[src/rtl/enet_pkg.sv]
// Shared Ethernet MII definitions: line constants, CRC-32 parameters,
// transmit framer state encoding and a nibble-serial CRC step.
package enet_pkg;

    localparam logic [3:0]  PREAMBLE_NIB    = 4'h5;
    localparam logic [3:0]  SFD_NIB         = 4'hD;
    localparam logic [31:0] CRC32_POLY_REFL = 32'hEDB88320;
    localparam logic [31:0] CRC32_INIT      = 32'hFFFFFFFF;

    typedef enum logic [2:0] {
        IDLE,
        PRE,
        DATA,
        PAD,
        FCS,
        ABORT,
        DRAIN,
        IPG
    } tx_state_t;

    // Reflected CRC-32 advanced by one nibble, LSB of the nibble first.
    function automatic logic [31:0] crc32_nib(
        input logic [31:0] crc,
        input logic [3:0]  nib
    );
        logic [31:0] c;
        c = crc ^ {28'd0, nib};
        for (int i = 0; i < 4; i++) begin
            c = c[0] ? ((c >> 1) ^ CRC32_POLY_REFL) : (c >> 1);
        end
        return c;
    endfunction

endpackage

[src/rtl/enet_mii_tx_crc.sv]
// Nibble-serial reflected CRC-32 register for the MII transmit path.
// init_i has priority over en_i.
module enet_mii_tx_crc
    import enet_pkg::*;
(
    input  logic        clk_i,
    input  logic        rst_ni,
    input  logic        init_i,
    input  logic        en_i,
    input  logic [3:0]  nib_i,
    output logic [31:0] crc_o
);

    always_ff @(posedge clk_i or negedge rst_ni) begin
        if (!rst_ni) begin
            crc_o <= CRC32_INIT;
        end else if (init_i) begin
            crc_o <= CRC32_INIT;
        end else if (en_i) begin
            crc_o <= crc32_nib(crc_o, nib_i);
        end
    end

endmodule

[src/rtl/enet_mii_tx_framer.sv]
// MII transmit framer: pops {last,byte} from the CDC FIFO and emits
// preamble, SFD, data, pad, FCS and inter-packet gap as registered nibbles.
module enet_mii_tx_framer
    import enet_pkg::*;
#(
    parameter int IPG_BYTES = 12,
    parameter int PAD_EN    = 1,
    parameter int MIN_BYTES = 60
) (
    input  logic       clk_i,
    input  logic       rst_ni,
    input  logic [8:0] fifo_data_i,
    input  logic       fifo_empty_i,
    output logic       fifo_pop_o,
    output logic [3:0] mii_txd_o,
    output logic       mii_tx_en_o,
    output logic       mii_tx_er_o,
    output logic       busy_o,
    output logic       frame_done_o,
    output logic       underrun_o
);

    localparam logic [11:0] MIN_CNT  = 12'(MIN_BYTES);
    localparam logic [15:0] IPG_LAST = 16'(2 * IPG_BYTES - 1);

    tx_state_t   state;
    tx_state_t   nxt;
    logic        phase;
    logic [3:0]  nib_cnt;
    logic [10:0] byte_cnt;
    logic [15:0] ipg_cnt;
    logic [7:0]  byte_q;
    logic        last_q;

    logic        pop;
    logic        crc_init;
    logic        crc_en;
    logic [3:0]  crc_nib;
    logic [31:0] crc;
    logic [31:0] fcs;
    logic [11:0] cnt_p1;
    logic        pad_need;
    logic        in_byte;
    logic        stay_byte;

    logic [3:0]  o_txd;
    logic        o_en;
    logic        o_er;
    logic        o_done;
    logic        o_und;

    enet_mii_tx_crc u_crc (
        .clk_i  (clk_i),
        .rst_ni (rst_ni),
        .init_i (crc_init),
        .en_i   (crc_en),
        .nib_i  (crc_nib),
        .crc_o  (crc)
    );

    assign fcs       = ~crc;
    assign cnt_p1    = {1'b0, byte_cnt} + 12'd1;
    assign pad_need  = (PAD_EN != 0) && (cnt_p1 < MIN_CNT);
    assign in_byte   = (state == DATA) || (state == PAD);
    assign stay_byte = in_byte && ((nxt == DATA) || (nxt == PAD));

    // Outputs are computed from the current state and registered, so
    // the line lags the state by one cycle. The underrun cycle is the
    // exception: it registers the abort nibble while moving to ABORT,
    // so the error nibble is on the line exactly while state is ABORT.
    always_comb begin
        nxt      = state;
        pop      = 1'b0;
        crc_init = 1'b0;
        crc_en   = 1'b0;
        crc_nib  = 4'h0;
        o_txd    = 4'h0;
        o_en     = 1'b0;
        o_er     = 1'b0;
        o_done   = 1'b0;
        o_und    = 1'b0;
        unique case (state)
            IDLE: begin
                if (!fifo_empty_i) begin
                    nxt      = PRE;
                    crc_init = 1'b1;
                end
            end
            PRE: begin
                o_en  = 1'b1;
                o_txd = (nib_cnt == 4'd15) ? SFD_NIB : PREAMBLE_NIB;
                if (nib_cnt == 4'd15) begin
                    nxt = DATA;
                end
            end
            DATA: begin
                if (!phase) begin
                    if (fifo_empty_i) begin
                        nxt   = ABORT;
                        o_en  = 1'b1;
                        o_er  = 1'b1;
                        o_und = 1'b1;
                    end else begin
                        o_en    = 1'b1;
                        o_txd   = fifo_data_i[3:0];
                        crc_en  = 1'b1;
                        crc_nib = fifo_data_i[3:0];
                    end
                end else begin
                    o_en    = 1'b1;
                    o_txd   = byte_q[7:4];
                    crc_en  = 1'b1;
                    crc_nib = byte_q[7:4];
                    pop     = !fifo_empty_i;
                    if (last_q) begin
                        nxt = pad_need ? PAD : FCS;
                    end
                end
            end
            PAD: begin
                o_en   = 1'b1;
                crc_en = 1'b1;
                if (phase && (cnt_p1 >= MIN_CNT)) begin
                    nxt = FCS;
                end
            end
            FCS: begin
                o_en  = 1'b1;
                o_txd = fcs[{nib_cnt[2:0], 2'b00} +: 4];
                if (nib_cnt[2:0] == 3'd7) begin
                    o_done = 1'b1;
                    nxt    = IPG;
                end
            end
            ABORT: begin
                nxt = DRAIN;
            end
            DRAIN: begin
                if (!fifo_empty_i) begin
                    pop = 1'b1;
                    if (fifo_data_i[8]) begin
                        nxt = IPG;
                    end
                end
            end
            IPG: begin
                if (ipg_cnt == IPG_LAST) begin
                    nxt = IDLE;
                end
            end
            default: begin
                nxt = IDLE;
            end
        endcase
    end

    always_ff @(posedge clk_i or negedge rst_ni) begin
        if (!rst_ni) begin
            state        <= IDLE;
            phase        <= 1'b0;
            nib_cnt      <= 4'd0;
            byte_cnt     <= 11'd0;
            ipg_cnt      <= 16'd0;
            byte_q       <= 8'h00;
            last_q       <= 1'b0;
            mii_txd_o    <= 4'h0;
            mii_tx_en_o  <= 1'b0;
            mii_tx_er_o  <= 1'b0;
            frame_done_o <= 1'b0;
            underrun_o   <= 1'b0;
        end else begin
            state   <= nxt;
            phase   <= stay_byte ? ~phase : 1'b0;
            ipg_cnt <= (state == IPG) ? ipg_cnt + 16'd1 : 16'd0;
            if (((state == PRE) || (state == FCS)) && (nxt == state)) begin
                nib_cnt <= nib_cnt + 4'd1;
            end else begin
                nib_cnt <= 4'd0;
            end
            if (crc_init) begin
                byte_cnt <= 11'd0;
            end else if (in_byte && phase && (byte_cnt != 11'h7FF)) begin
                byte_cnt <= byte_cnt + 11'd1;
            end
            if ((state == DATA) && !phase && !fifo_empty_i) begin
                byte_q <= fifo_data_i[7:0];
                last_q <= fifo_data_i[8];
            end
            mii_txd_o    <= o_txd;
            mii_tx_en_o  <= o_en;
            mii_tx_er_o  <= o_er;
            frame_done_o <= o_done;
            underrun_o   <= o_und;
        end
    end

    assign fifo_pop_o = pop;
    assign busy_o     = (state != IDLE);

endmodule

[config.mk]
export PLATFORM = asap7
export DESIGN_NAME = enet_mii_tx_framer
export DESIGN_NICKNAME = d
export VERILOG_FILES = /design/src/rtl/enet_pkg.sv /design/src/rtl/enet_mii_tx_crc.sv /design/src/rtl/enet_mii_tx_framer.sv
export SDC_FILE = /design/constraint.sdc
export NUM_CORES = 1
export LEC_CHECK = 0
export ABC_AREA = 1
export BUFFER_PORTS_ARGS = -buffer_cell BUFx3_ASAP7_75t_R
export CAP_MARGIN = 30
export CORE_MARGIN = 2
export CORE_UTILIZATION = 40
export CORNER = TC
export CTS_CLUSTER_DIAMETER = 20
export DETAILED_ROUTE_END_ITERATION = 8
export SLEW_MARGIN = 30
export SYNTH_ARGS = -nofsm -noshare
export SYNTH_HDL_FRONTEND = slang
export SYNTH_SLANG_ARGS = --single-unit
export TNS_END_PERCENT = 5
[constraint.sdc]
# times in ps, capacitances in fF
create_clock -name clk_i -period 360 [get_ports clk_i]
set_input_delay 18 -clock clk_i [delete_from_list [all_inputs] [get_ports clk_i]]
set_output_delay 18 -clock clk_i [all_outputs]
set_load 0.5 [all_outputs]
# Yosys cells after proc, flatten, opt, wreduce, memory -nomap -nowiden
# Cells that the tools add are included.
[word_totals]
ff_bits = 83
out_inout_bits = 10
elab_cells = 97
inputBits = 12
[classes]
add_sub_neg = 4
shift = 1
bitwise = 7
mux = 40
reduce_logical = 17
order_cmp = 2
n_eq_ne = 14
[op_table]
columns = ["op", "n"]
rows = [
  ["32-bit 2-to-1 mux", 6],
  ["13-bit NOT with 14-bit output", 4],
  ["3-bit 2-to-1 mux", 11],
  ["32-bit NOT", 1],
  ["32-bit by 6-bit variable part select with 4-bit output", 1],
  ["32-bit by 4-bit bitwise XOR with 32-bit output", 1],
  ["3-bit one-hot mux with 8 select lines", 1],
  ["11-bit 2-to-1 mux", 2],
  ["4-bit 2-to-1 mux", 5],
  ["16-bit by 1-bit adder with 16-bit output (second input constant)", 1],
  ["16-bit by 5-bit == test with 1-bit output (second input constant)", 1],
  ["16-bit 2-to-1 mux", 1],
  ["3-bit == test (second input constant)", 5],
  ["11-bit by 1-bit adder with 12-bit output (second input constant)", 1],
  ["3-bit by 2-bit == test with 1-bit output (second input constant)", 4],
  ["12-bit by 6-bit >= comparator with 1-bit output (second input constant)", 1],
  ["12-bit by 6-bit less-than comparator with 1-bit output (second input constant)", 1],
  ["4-bit one-hot mux with 3 select lines", 1],
  ["11-bit by 1-bit adder with 11-bit output (second input constant)", 1],
  ["1-bit 2-to-1 mux", 11],
  ["11-bit inequality test (second input constant)", 1],
  ["1-bit logical AND", 7],
  ["4-bit by 1-bit adder with 4-bit output (second input constant)", 1],
  ["4-bit == test (second input constant)", 1],
  ["other kinds (10)", 15],
]

# Depth between registers and ports, before layout
# Gate-level depths: netlist of the first run.
[logic_depth]
word_depth = 14
mapped_depth = 12
mapped_depth_nobuf = 11

# Cells and area by module
# From an unflattened synthesis of the first run, not the netlist that was laid out.
[hier_totals]
hier_cells = 519
area_unflattened_um2 = 70.669
[by_module_without_submodules]
columns = ["mod", "cells_each", "area_each_um2", "seq_area_each_um2", "instances"]
rows = [
  ["enet_mii_tx_framer", 341, 43.886, 17.817, 1],
  ["enet_mii_tx_crc", 178, 26.783, 12.131, 1],
]

# Least setup slack after synthesis of the first run
# Ideal clock, no wire load.
[synth_path]
path_type = "register to register"
from = "register state[1]"
to = "register u_crc.crc_o[18]"
setup_slack_ps = 25.9
t_arrival_ps = 312.4
period_less_slack_ps = 334.1
required_ps = 338.3
setup_ps = 21.7
stages_incl_launch_ff = 11
n_path_buf = 1
path_cell_list = "DFFASRHQNx1 > BUFx6f > INVx5 > AND3x4 > INVx4 > NOR2x2 > XNOR2x2 > XOR2x2 > XOR2x2 > OR2x2 > AOI21x1"
[synth_between]
elab_chain_len = 11
elab_cells_between_ends = 16
classes_between = "eq/ne: 2; mux: 9; bitwise: 3; reduce/logical: 2"
[synth_rtl]
columns = ["item", "line_no", "text"]
rows = [
  ["start: declaration", "enet_mii_tx_framer.sv:26", "tx_state_t state;"],
  ["start signal: assignment", "enet_mii_tx_framer.sv:172", "state <= nxt;"],
  ["3-bit by 2-bit == test with 1-bit output", "enet_mii_tx_framer.sv:82", "unique case (state)"],
  ["4-bit 2-to-1 mux", "enet_mii_tx_framer.sv:82", ""],
  ["32-bit by 4-bit bitwise XOR with 32-bit output", "enet_pkg.sv:27", "c = crc ^ {28'd0, nib};"],
  ["32-bit 2-to-1 mux", "enet_pkg.sv:29", "c = c[0] ? ((c >> 1) ^ CRC32_POLY_REFL) : (c >> 1);"],
  ["13-bit NOT with 14-bit output (no source line)", "n/a", ""],
  ["32-bit 2-to-1 mux", "enet_pkg.sv:29", ""],
  ["13-bit NOT with 14-bit output (no source line)", "n/a", ""],
  ["32-bit 2-to-1 mux (2 in a row)", "enet_pkg.sv:29", ""],
  ["32-bit 2-to-1 mux", "enet_mii_tx_crc.sv:19", "end else if (en_i) begin"],
  ["32-bit 2-to-1 mux", "enet_mii_tx_crc.sv:17", "end else if (init_i) begin"],
  ["end signal: assignment", "enet_mii_tx_crc.sv:20", "crc_o <= crc32_nib(crc_o, nib_i);"],
  ["end: declaration", "enet_mii_tx_crc.sv:11", "output logic [31:0] crc_o"],
]
# Parallel ways exist; a longest one is shown, timed or not. The select of a mux whose other input is x is not followed.
# A chain may end at the register's enable or synchronous reset.

# Worst setup path in the final report of the first run
[layout_path]
from = "register phase"
to = "register u_crc.crc_o[18]"
[layout_between]
elab_chain_len = 11
elab_cells_between_ends = 14
classes_between = "mux: 10; bitwise: 3; reduce/logical: 1"
[layout_rtl]
columns = ["item", "line_no", "text"]
rows = [
  ["start: declaration", "enet_mii_tx_framer.sv:28", "logic phase;"],
  ["start signal: assignment", "enet_mii_tx_framer.sv:173", "phase <= stay_byte ? ~phase : 1'b0;"],
  ["4-bit 2-to-1 mux", "enet_mii_tx_framer.sv:97", "if (!phase) begin"],
  ["4-bit 2-to-1 mux", "enet_mii_tx_framer.sv:82", ""],
  ["32-bit by 4-bit bitwise XOR with 32-bit output", "enet_pkg.sv:27", ""],
  ["32-bit 2-to-1 mux", "enet_pkg.sv:29", ""],
  ["13-bit NOT with 14-bit output (no source line)", "n/a", ""],
  ["32-bit 2-to-1 mux", "enet_pkg.sv:29", ""],
  ["13-bit NOT with 14-bit output (no source line)", "n/a", ""],
  ["32-bit 2-to-1 mux (2 in a row)", "enet_pkg.sv:29", ""],
  ["32-bit 2-to-1 mux", "enet_mii_tx_crc.sv:19", ""],
  ["32-bit 2-to-1 mux", "enet_mii_tx_crc.sv:17", ""],
]
# Parallel ways exist; a longest one is shown, timed or not. The select of a mux whose other input is x is not followed.

==> impl_metrics.yaml, run 1 <==
drt:
  vias: 5123
  drt-wirelength-per-cell_um: 1.89
  post_drt_via_cell_ratio: 6.66
  drt_iter0_markers: 139
  route.final.wire_length_um: 1450
  ant_nets: 0
  drcViolationCount: 0
  drtPass1Iterations: 4
clocking:
  cts_resized: 0
  cts.clk_slew.worst_paths_ps: 26
  clock_sinks: 79
  root_buffer: "BUFx4"
  cts_tree: "built"
  clk_path_buf_depth: 2
  htree_levels: 3
  clk_latency_ps: 65
  cts_buffers: 9
logic_synthesis:
  syn_area_um2: 72.4
  synth-seq-cells: 79
  ys_types: 36
  ys_warn_count: 1
  syn-instance-count: 521
  ys_seq_area_share_pct: 41.4
  syn_avg_cell_area_um2: 0.139
floorplanning:
  io_pins: 22
  rows: 49
  coreArea_um2: 177
  die_h_um: 17.5
  die_w_um: 17.5
  start_util_pct: 40.9
  die-area_um2: 305
cells_and_area:
  area.growth.synth_to_final_pct: 18.4
  drive_above_1_share_pct: 25.0
  layout_common_cells: "DFFASRHQNx1, TIEHIx1, INVx1"
  nNetsFinal: 678
  insertedDiodeCount: 0
worst_setup_path:
  crit_chain: "BUFx3, OR2x2, OAI21x1, AO21x1, NAND2x2, XOR2x2, XOR2x2, OR2x2, AOI21x1"
  required_ps: 407
  crit_buf_inv: 1
  slowest_delay_ps: 88
  crit_fanout: 6
  critPathLaunchType: "flip-flop"
  worstPathArrival_ps: 396
  worst_path_max_delay_cell: "DFFASRHQNx1"
  critical_path.endpoint_type: "flip-flop"
  path_delay_family: "flip-flops"
  crit_type: "flip-flop to flip-flop"
grt:
  grtUsageTotal_pct: 5.93
  grt_pass1_wl_um: 2350
  grt_pass1_vias: 4639
  gr-total-overflow: 0
  grt_start_max_net_pins: 27
timing:
  drv_slew: 0
  worst_slew_pin_slew_ps: 92.2
  min_period_ps: 349
  max-slew-margin-rel_pct: 71.2
  skew_ps: 4.37
  finalCritPeriodShare_pct: 97.0
  setup_tns_ps: 0
  setup_ws_ps: 10.7
  setup_viol: 0
  fmax_mhz: 2860
  rsz0062_at_grt: "false"
  holdWs_ps: 4.90
  hold_viol_final: 0
power_and_ir_drop:
  seqPwrFrac_pct: 29.9
  sw_frac_of_total_pct: 43.4
  finalPower_uw: 1300
  leakagePower_uw: 0.0631
  power.switching_uw: 565
  power.density_nw_per_um2: 15200
  p_int_uw: 737
  peakVddDrop_mv: 4.02
  combPwrFrac_pct: 56.3
  p_clk_share_pct: 13.8
hold_path:
  hold_class: "primary input to flip-flop"
place:
  dp_hpwl_um: 1110
  dp_slack_ps: 18.0
  place_congestion: 0.580
  portBuffers: 21
flow_run:
  maxCapViolations: 0
outcome:
  status: "complete, no violations"
-- routing by layer --
metal	vias up	global-route usage [%]	routed length, um
M1	1948	-	-
M2	2915	14.2	600
M3	239	11.8	718
M4	21	1.21	108
M5	0	1.57	25
M6	0	0	0
M7	-	0	0
-- flip-flops by register name, summed over array words and instances (netlist names) --
name,count
state,3
mii_txd_o,4
byte_cnt,11
mii_tx_en_o,1
byte_q,4
u_crc.crc_o,32
nib_cnt,4
phase,1
underrun_o,1
last_q,1
frame_done_o,1
ipg_cnt,16
-- per-stage QoR --
step,std cells,area (um2),util (%)
final,769,85.7,48.4
after global routing,769,85.7,48.4
after CTS,768,85.6,48.3
after detailed placement,736,82.6,46.6
after global placement,734,81.9,46.2
after floorplan,599,75.8,-
-- cells in the mapped netlist (all sizes together) --
| cell | number | share of area [%] |
|---|---|---|
| AO21 | 61 | 7.4 |
| XOR2 | 16 | 3.6 |
| XNOR2 | 4 | 0.89 |
| NOR3 | 6 | 1.3 |
| NAND3 | 8 | 2.0 |
| OR4 | 3 | 0.42 |
| OR3 | 12 | 1.5 |
| NAND2 | 46 | 5.7 |
| TIEHI | 1 | 0.060 |
| OR2 | 9 | 1.1 |
| AOI221 | 1 | 0.28 |
| INV | 68 | 4.3 |
| OA22 | 2 | 0.40 |
| AND4 | 2 | 0.28 |
| AOI21 | 21 | 3.4 |
| AO32 | 8 | 1.3 |
| OAI22 | 2 | 0.40 |
| OAI21 | 20 | 3.2 |
| BUF | 15 | 1.9 |
| AND2 | 18 | 2.2 |
| NOR2 | 55 | 7.2 |
| AND3 | 26 | 3.3 |
| AOI22 | 20 | 4.0 |
| DFFASRHQN | 79 | 41 |
| OA211 | 1 | 0.16 |
| OA21 | 17 | 2.4 |
-- worst register-to-register path, stage delays in order, from the launching register on --
cell and delay (ps):
DFFASRHQNx1 88, BUFx3 36, OR2x2 26, OAI21x1 13, AO21x1 30, NAND2x2 18
XOR2x2 48, XOR2x2 36, OR2x2 26, AOI21x1 11
-- cells by family (layout without fill, tap and decap cells) --
group                  Yosys count  after routing  synth area share, %
AND/OR/NAND/NOR                185            185                 24.9
AO/OA/AOI/OAI                  153            153                 23.0
buffers and inverters           83            155                 6.20
flip-flops                      79             79                 41.4
XOR/XNOR                        20             20                 4.47
other                            1             79               0.0604
-- power by group through the flow --
stage	Clock (uW)	Combinational (uW)	Sequential [uW]
after CTS	183	734	389
after floorplan	0	613	380
final	180	733	389
after detailed placement	0	729	396
after global routing	192	768	394
after global placement	0	721	395
-- repair_timing --
action / in CTS / in global routing
setup buffers: 0 / 0
setup endpoints to repair: 0 / 0
endpoints found under the hold margin: 85 / 1
hold buffers: 16 / 1
-- layout make-up --
class	instances	area (um2)
Clock inverter	3	0.262
Clock buffer	13	1.60
Inverter	68	3.11
Fill cell	906	91.5
Multi-Input combinational cell	358	37.9
Tap cell	98	2.86
Tie cell	79	3.46
Sequential cell	79	29.9
Timing Repair Buffer	71	6.55
-- final timing paths --
check | start | to | slack (ps) | cells after the start
max in group asynchronous | rst_ni | u_crc.crc_o[11]$_DFFE_PN1P_ | 246 | 6
min reg2reg | u_crc.crc_o[0]$_DFFE_PN1P_ | u_crc.crc_o[0]$_DFFE_PN1P_ | 61 | 1
max | phase$_DFF_PN0_ | u_crc.crc_o[18]$_DFFE_PN1P_ | 11 | 9
min | fifo_data_i[6] | byte_q[6]$_DFFE_PN0P_ | 5 | 4
max reg2reg | phase$_DFF_PN0_ | u_crc.crc_o[18]$_DFFE_PN1P_ | 11 | 9
min in group asynchronous | rst_ni | mii_txd_o[2]$_DFF_PN0_ | 11 | 5
Power figures use the tool's default switching activity.
==> inputs of run 2 (changes only) <==
--- a/config.mk
+++ b/config.mk
@@ -13,6 +13,7 @@
 export CORNER = TC
 export CTS_CLUSTER_DIAMETER = 20
 export DETAILED_ROUTE_END_ITERATION = 8
+export PLACE_DENSITY_LB_ADDON = 0.25
 export SLEW_MARGIN = 30
 export SYNTH_ARGS = -nofsm -noshare
 export SYNTH_HDL_FRONTEND = slang
==> impl_metrics.yaml, run 2 (synthesized netlist as in run 1, its figures left out) <==
outcome:
  status: "complete, no violations"
clocking:
  cts_buffers: 9
  clock_sinks: 79
  htree_levels: 3
  cts_tree: "built"
  clk_latency_ps: 65
  clk_path_buf_depth: 2
  cts_setup_buffers: 0
  holdBufCountCts: 14
  root_buffer: "BUFx4"
  cts_resized: 0
  cts.clk_slew.worst_paths_ps: 25
grt:
  grt.m4_usage_pct: 1.56
  use_m3_pct: 12.1
  gr-max-usage-layer: "M2"
  grt_start_max_net_pins: 36
  grt_pass1_wl_um: 2370
  grt_pass1_vias: 4684
  gr-total-overflow: 0
  m2_usage_pct: 14.0
  grtUsageTotal_pct: 5.99
power_and_ir_drop:
  p_clk_share_pct: 13.0
  combPwrFrac_pct: 56.7
  power.switching_uw: 561
  power.density_nw_per_um2: 15100
  seqPwrFrac_pct: 30.2
  leakagePower_uw: 0.0610
  peakVddDrop_mv: 4.70
  p_int_uw: 714
  sw_frac_of_total_pct: 44.0
worst_setup_path:
  critical_path.endpoint_type: "flip-flop"
  worstPathArrival_ps: 390
  crit_type: "flip-flop to flip-flop"
  rrSetupSlack_ps: 17
  crit_fanout: 12
  required_ps: 407
  worst_r2r_path_depth: 9
  critPathLaunchType: "flip-flop"
cells_and_area:
  fin_cells: 763
  fillers: 911
  layout_common_cells: "DFFASRHQNx1, TIEHIx1, INVx1"
  nNetsFinal: 672
  drive_above_1_share_pct: 24.4
  area.growth.synth_to_final_pct: 16.6
  insertedDiodeCount: 0
  largest_reg_flops: 32
  top_register: "u_crc.crc_o"
  reg_top3: "u_crc.crc_o: 32 flops, ipg_cnt: 16 flops, byte_cnt: 11 flops"
drt:
  drt-wirelength-per-cell_um: 1.92
  wl_m2_um: 581
  wl_m3_um: 751
  drt_iter0_markers: 125
  vias: 5061
  route.final.wire_length_um: 1460
  ant_nets: 0
  post_drt_via_cell_ratio: 6.63
  drtPass1Iterations: 3
  drcViolationCount: 0
  dr_wl_m4_um: 106
timing:
  max-slew-margin-rel_pct: 47.8
  hold_viol_final: 0
  drv_slew: 0
  setup_viol: 0
  rsz0062_at_grt: "false"
  min_period_ps: 343
  skew_ps: 3.99
  worst_slew_pin_slew_ps: 167
  fmax_mhz: 2910
  setup_tns_ps: 0
  finalCritPeriodShare_pct: 95.4
floorplanning:
  die_w_um: 17.5
  rows: 49
  io_pins: 22
  die-area_um2: 305
  die_h_um: 17.5
  coreArea_um2: 177
  start_util_pct: 40.9
place:
  dp.cells: 731
  dp_hpwl_um: 1090
  place_congestion: 0.593
  portBuffers: 21
flow_run:
  maxCapViolations: 0
hold_path:
  min_path_cells: 4
  hold_class: "primary input to flip-flop"
## run 2: cell count changes in the layout (fill, tap and decap cells not counted), moves of 2 or more
cell     delta
INVx4       -2
BUFx10      -2
BUFx16f     -2
BUFx6f      -2
## run 2: power by group through the flow
stage          clock, uW  sequential [uW]  combinational (uW)
2_1_floorplan          0              380                 613
3_3_place_gp           0              391                 712
3_5_place_dp           0              392                 719
4_1_cts              169              385                 724
5_1_grt              177              390                 758
6_report             166              385                 724
## run 2: critical path, cell delays in order (launching register included)
cell	delay [ps]
DFFASRHQNx1	77
INVx5	16
AND3x4	41
INVx4	13
NOR2x2	10
XNOR2x2	45
XOR2x2	48
XOR2x2	35
OR2x2	26
AOI21x1	12
## run 2: per-stage QoR
step                      util (%)  worst slack, ps  cell area [um2]  power [uW]  hold WS, ps
after floorplan                  -             25.9             75.8         993        -8.67
after global placement        46.0             23.4             81.6        1100         41.6
after detailed placement      46.0             20.1             81.6        1110         41.7
after CTS                     47.6             17.4             84.3        1280        0.555
after global routing          47.6             5.01             84.4        1320        0.351
final                         47.6             16.7             84.4        1280         4.17
## run 2: metal layers
metal / vias to the layer above / part of all wire (%)
M7: - / 0
M6: 0 / 0
M5: 0 / 1.5
M4: 28 / 7.2
M3: 234 / 51
M2: 2864 / 40
M1: 1935 / -
## run 2: final cells by class
| class | count | area (um2) | area share, % |
|---|---|---|---|
| timing repair buffer | 65 | 5.45 | 6.46 |
| tie | 79 | 3.46 | 4.09 |
| multi-input combinational | 358 | 37.9 | 44.9 |
| clock buffer | 14 | 1.52 | 1.80 |
| sequential | 79 | 29.9 | 35.5 |
| tap | 98 | 2.86 | 3.39 |
| clock inverter | 2 | 0.160 | 0.190 |
| inverter | 68 | 3.11 | 3.68 |
## run 2: path summary, 6_finish.rpt
path | startpoint | endpoint
worst min-delay path | fifo_data_i[5] | byte_q[5]$_DFFE_PN0P_
min in group asynchronous | rst_ni | u_crc.crc_o[17]$_DFFE_PN1P_
worst min register to register | byte_cnt[8]$_DFFE_PN0P_ | byte_cnt[8]$_DFFE_PN0P_
max in group asynchronous | rst_ni | byte_cnt[7]$_DFFE_PN0P_
worst max register to register | state[1]$_DFF_PN0_ | u_crc.crc_o[18]$_DFFE_PN1P_
worst max-delay path | state[1]$_DFF_PN0_ | u_crc.crc_o[18]$_DFFE_PN1P_
==> inputs of run 3 (changes only) <==
--- a/config.mk
+++ b/config.mk
@@ -9,12 +9,11 @@
 export BUFFER_PORTS_ARGS = -buffer_cell BUFx3_ASAP7_75t_R
 export CAP_MARGIN = 30
 export CORE_MARGIN = 2
-export CORE_UTILIZATION = 40
+export CORE_UTILIZATION = 45
 export CORNER = TC
 export CTS_CLUSTER_DIAMETER = 20
 export DETAILED_ROUTE_END_ITERATION = 8
 export PLACE_DENSITY_LB_ADDON = 0.25
-export SLEW_MARGIN = 30
 export SYNTH_ARGS = -nofsm -noshare
 export SYNTH_HDL_FRONTEND = slang
 export SYNTH_SLANG_ARGS = --single-unit
==> impl_metrics.yaml, run 3 (synthesized netlist as in run 1, its figures left out) <==
floorplanning:
  rows: 46
  die_h_um: 16.7
  coreArea_um2: 156
  io_pins: 22
  die-area_um2: 278
  die_w_um: 16.7
  start_util_pct: 46.3
timing:
  setup_ws_ps: 11.2
  rsz0062_at_grt: "false"
  hold_viol_final: 0
  worst_slew_pin_slew_ps: 150
  drv_slew: 0
  min_period_ps: 349
  skew_ps: 4.69
  finalCritPeriodShare_pct: 96.9
  setup_viol: 0
  setup_tns_ps: 0
  holdWs_ps: 4.21
  max-slew-margin-rel_pct: 53.0
  fmax_mhz: 2870
cells_and_area:
  area.growth.synth_to_final_pct: 15.7
  top_register: "u_crc.crc_o"
  drive_above_1_share_pct: 23.4
  insertedDiodeCount: 0
  fillers: 817
  layout_common_cells: "DFFASRHQNx1, TIEHIx1, INVx1"
  nNetsFinal: 665
  multiInputGateArea_um2: 37.9
  seq_area_um2: 29.9
  largest_reg_flops: 32
  fin_cells: 749
  reg_top3: "u_crc.crc_o: 32 flops, ipg_cnt: 16 flops, byte_cnt: 11 flops"
worst_setup_path:
  critical_path.endpoint_type: "flip-flop"
  critPathLaunchType: "flip-flop"
  worst_r2r_path_depth: 9
  worstPathArrival_ps: 395
  rr_endpoint: "u_crc.crc_o[18]$_DFFE_PN1P_"
  crit_fanout: 12
  crit_type: "flip-flop to flip-flop"
  worst_path_max_delay_cell: "DFFASRHQNx1"
  crit_path_frequent_cell: "XOR2x2"
  required_ps: 407
  slowest_delay_ps: 77
  crit_chain: "INVx5, AND3x4, INVx4, NOR2x2, XNOR2x2, XOR2x2, XOR2x2, OR2x2, AOI21x1"
  rrSetupSlack_ps: 11
  worstSetupStartpoint: "state[1]$_DFF_PN0_"
  reg2reg_from: "state[1]$_DFF_PN0_"
drt:
  ant_nets: 0
  drcViolationCount: 0
  vias: 5102
  route.final.wire_length_um: 1450
  drtPass1Iterations: 4
  drt_iter0_markers: 100
  post_drt_via_cell_ratio: 6.81
  drt-wirelength-per-cell_um: 1.93
place:
  dp_slack_ps: 15.3
  portBuffers: 21
  dp_hpwl_um: 1080
  dp.cells: 720
  place_congestion: 0.579
hold_path:
  min_to: "byte_q[4]$_DFFE_PN0P_"
  hold_class: "primary input to flip-flop"
  min_path_cells: 4
  hp-start: "fifo_data_i[4]"
clocking:
  clock_sinks: 79
  cts_buffers: 9
  cts_tree: "built"
  htree_levels: 3
  clk_path_buf_depth: 2
  clk_latency_ps: 65
  root_buffer: "BUFx4"
  cts.clk_slew.worst_paths_ps: 25
  cts_resized: 0
power_and_ir_drop:
  leakagePower_uw: 0.0603
  power.density_nw_per_um2: 15200
  finalPower_uw: 1270
  peakVddDrop_mv: 4.50
grt:
  m2_usage_pct: 14.5
  grt_pass1_vias: 4686
  gr-max-usage-layer: "M2"
  gr-total-overflow: 0
  use_m3_pct: 13.5
  grt.m4_usage_pct: 1.31
  grtUsageTotal_pct: 6.45
  grt_pass1_wl_um: 2370
  grt_start_max_net_pins: 43
outcome:
  status: "complete, no violations"
flow_run:
  maxCapViolations: 0
==> run 3: how the worst max path moves through the flow <==
stage / endpoint / cells past startpoint
final: u_crc.crc_o[18]$_DFFE_PN1P_ / 9
after global routing: u_crc.crc_o[24]$_DFFE_PN1P_ / 10
after CTS: u_crc.crc_o[19]$_DFFE_PN1P_ / 9
after detailed placement: u_crc.crc_o[27]$_DFFE_PN1P_ / 10
after global placement: u_crc.crc_o[19]$_DFFE_PN1P_ / 9
after floorplan: u_crc.crc_o[18]$_DFFE_PN1P_ / 10
==> run 3: what timing repair did <==
item / in CTS / in global routing
setup buffers: 0 / 0
hold buffers: 14 / 0
hold endpoints to repair: 44 / 0
==> run 3: metrics by stage <==
stage                     area [um2]  utilization (%)
after floorplan                 75.8                -
after CTS                       83.7             53.6
after global routing            83.7             53.6
after global placement          80.9             51.8
after detailed placement        80.9             51.8
final                           83.7             53.6
==> run 3: area by class of cell <==
| class | instances | share of cell area [%] |
|---|---|---|
| Clock buffer | 13 | 1.93 |
| Tie cell | 79 | 4.13 |
| Clock inverter | 2 | 0.192 |
| Tap cell | 92 | 3.20 |
| Inverter | 68 | 3.71 |
| Timing Repair Buffer | 58 | 5.81 |
| Multi-Input combinational cell | 358 | 45.3 |
| Sequential cell | 79 | 35.8 |
==> run 3: per-layer routing <==
metal / up-vias / share of wire (%) / wire length (um)
M3: 252 / 52 / 757
M7: - / 0 / 0
M4: 29 / 6.8 / 98
M2: 2900 / 39 / 560
M6: 0 / 0 / 0
M5: 0 / 2.1 / 30
M1: 1921 / - / -
==> run 3: power by group <==
| group | switching [uW] | internal [uW] | total, uW |
|---|---|---|---|
| sequential | 77.1 | 311 | 388 |
| clock | 88.7 | 84.3 | 173 |
| combinational | 394 | 320 | 713 |
| total | 559 | 715 | 1270 |
==> run 3: worst max-delay path: cells and delay by family, from the launching register on <==
family,cells,cell delay [ps]
AO/OA/AOI/OAI,1,11
flip-flops,1,77
AND/OR/NAND/NOR,3,77
XOR/XNOR,3,133
buffers and inverters,2,29
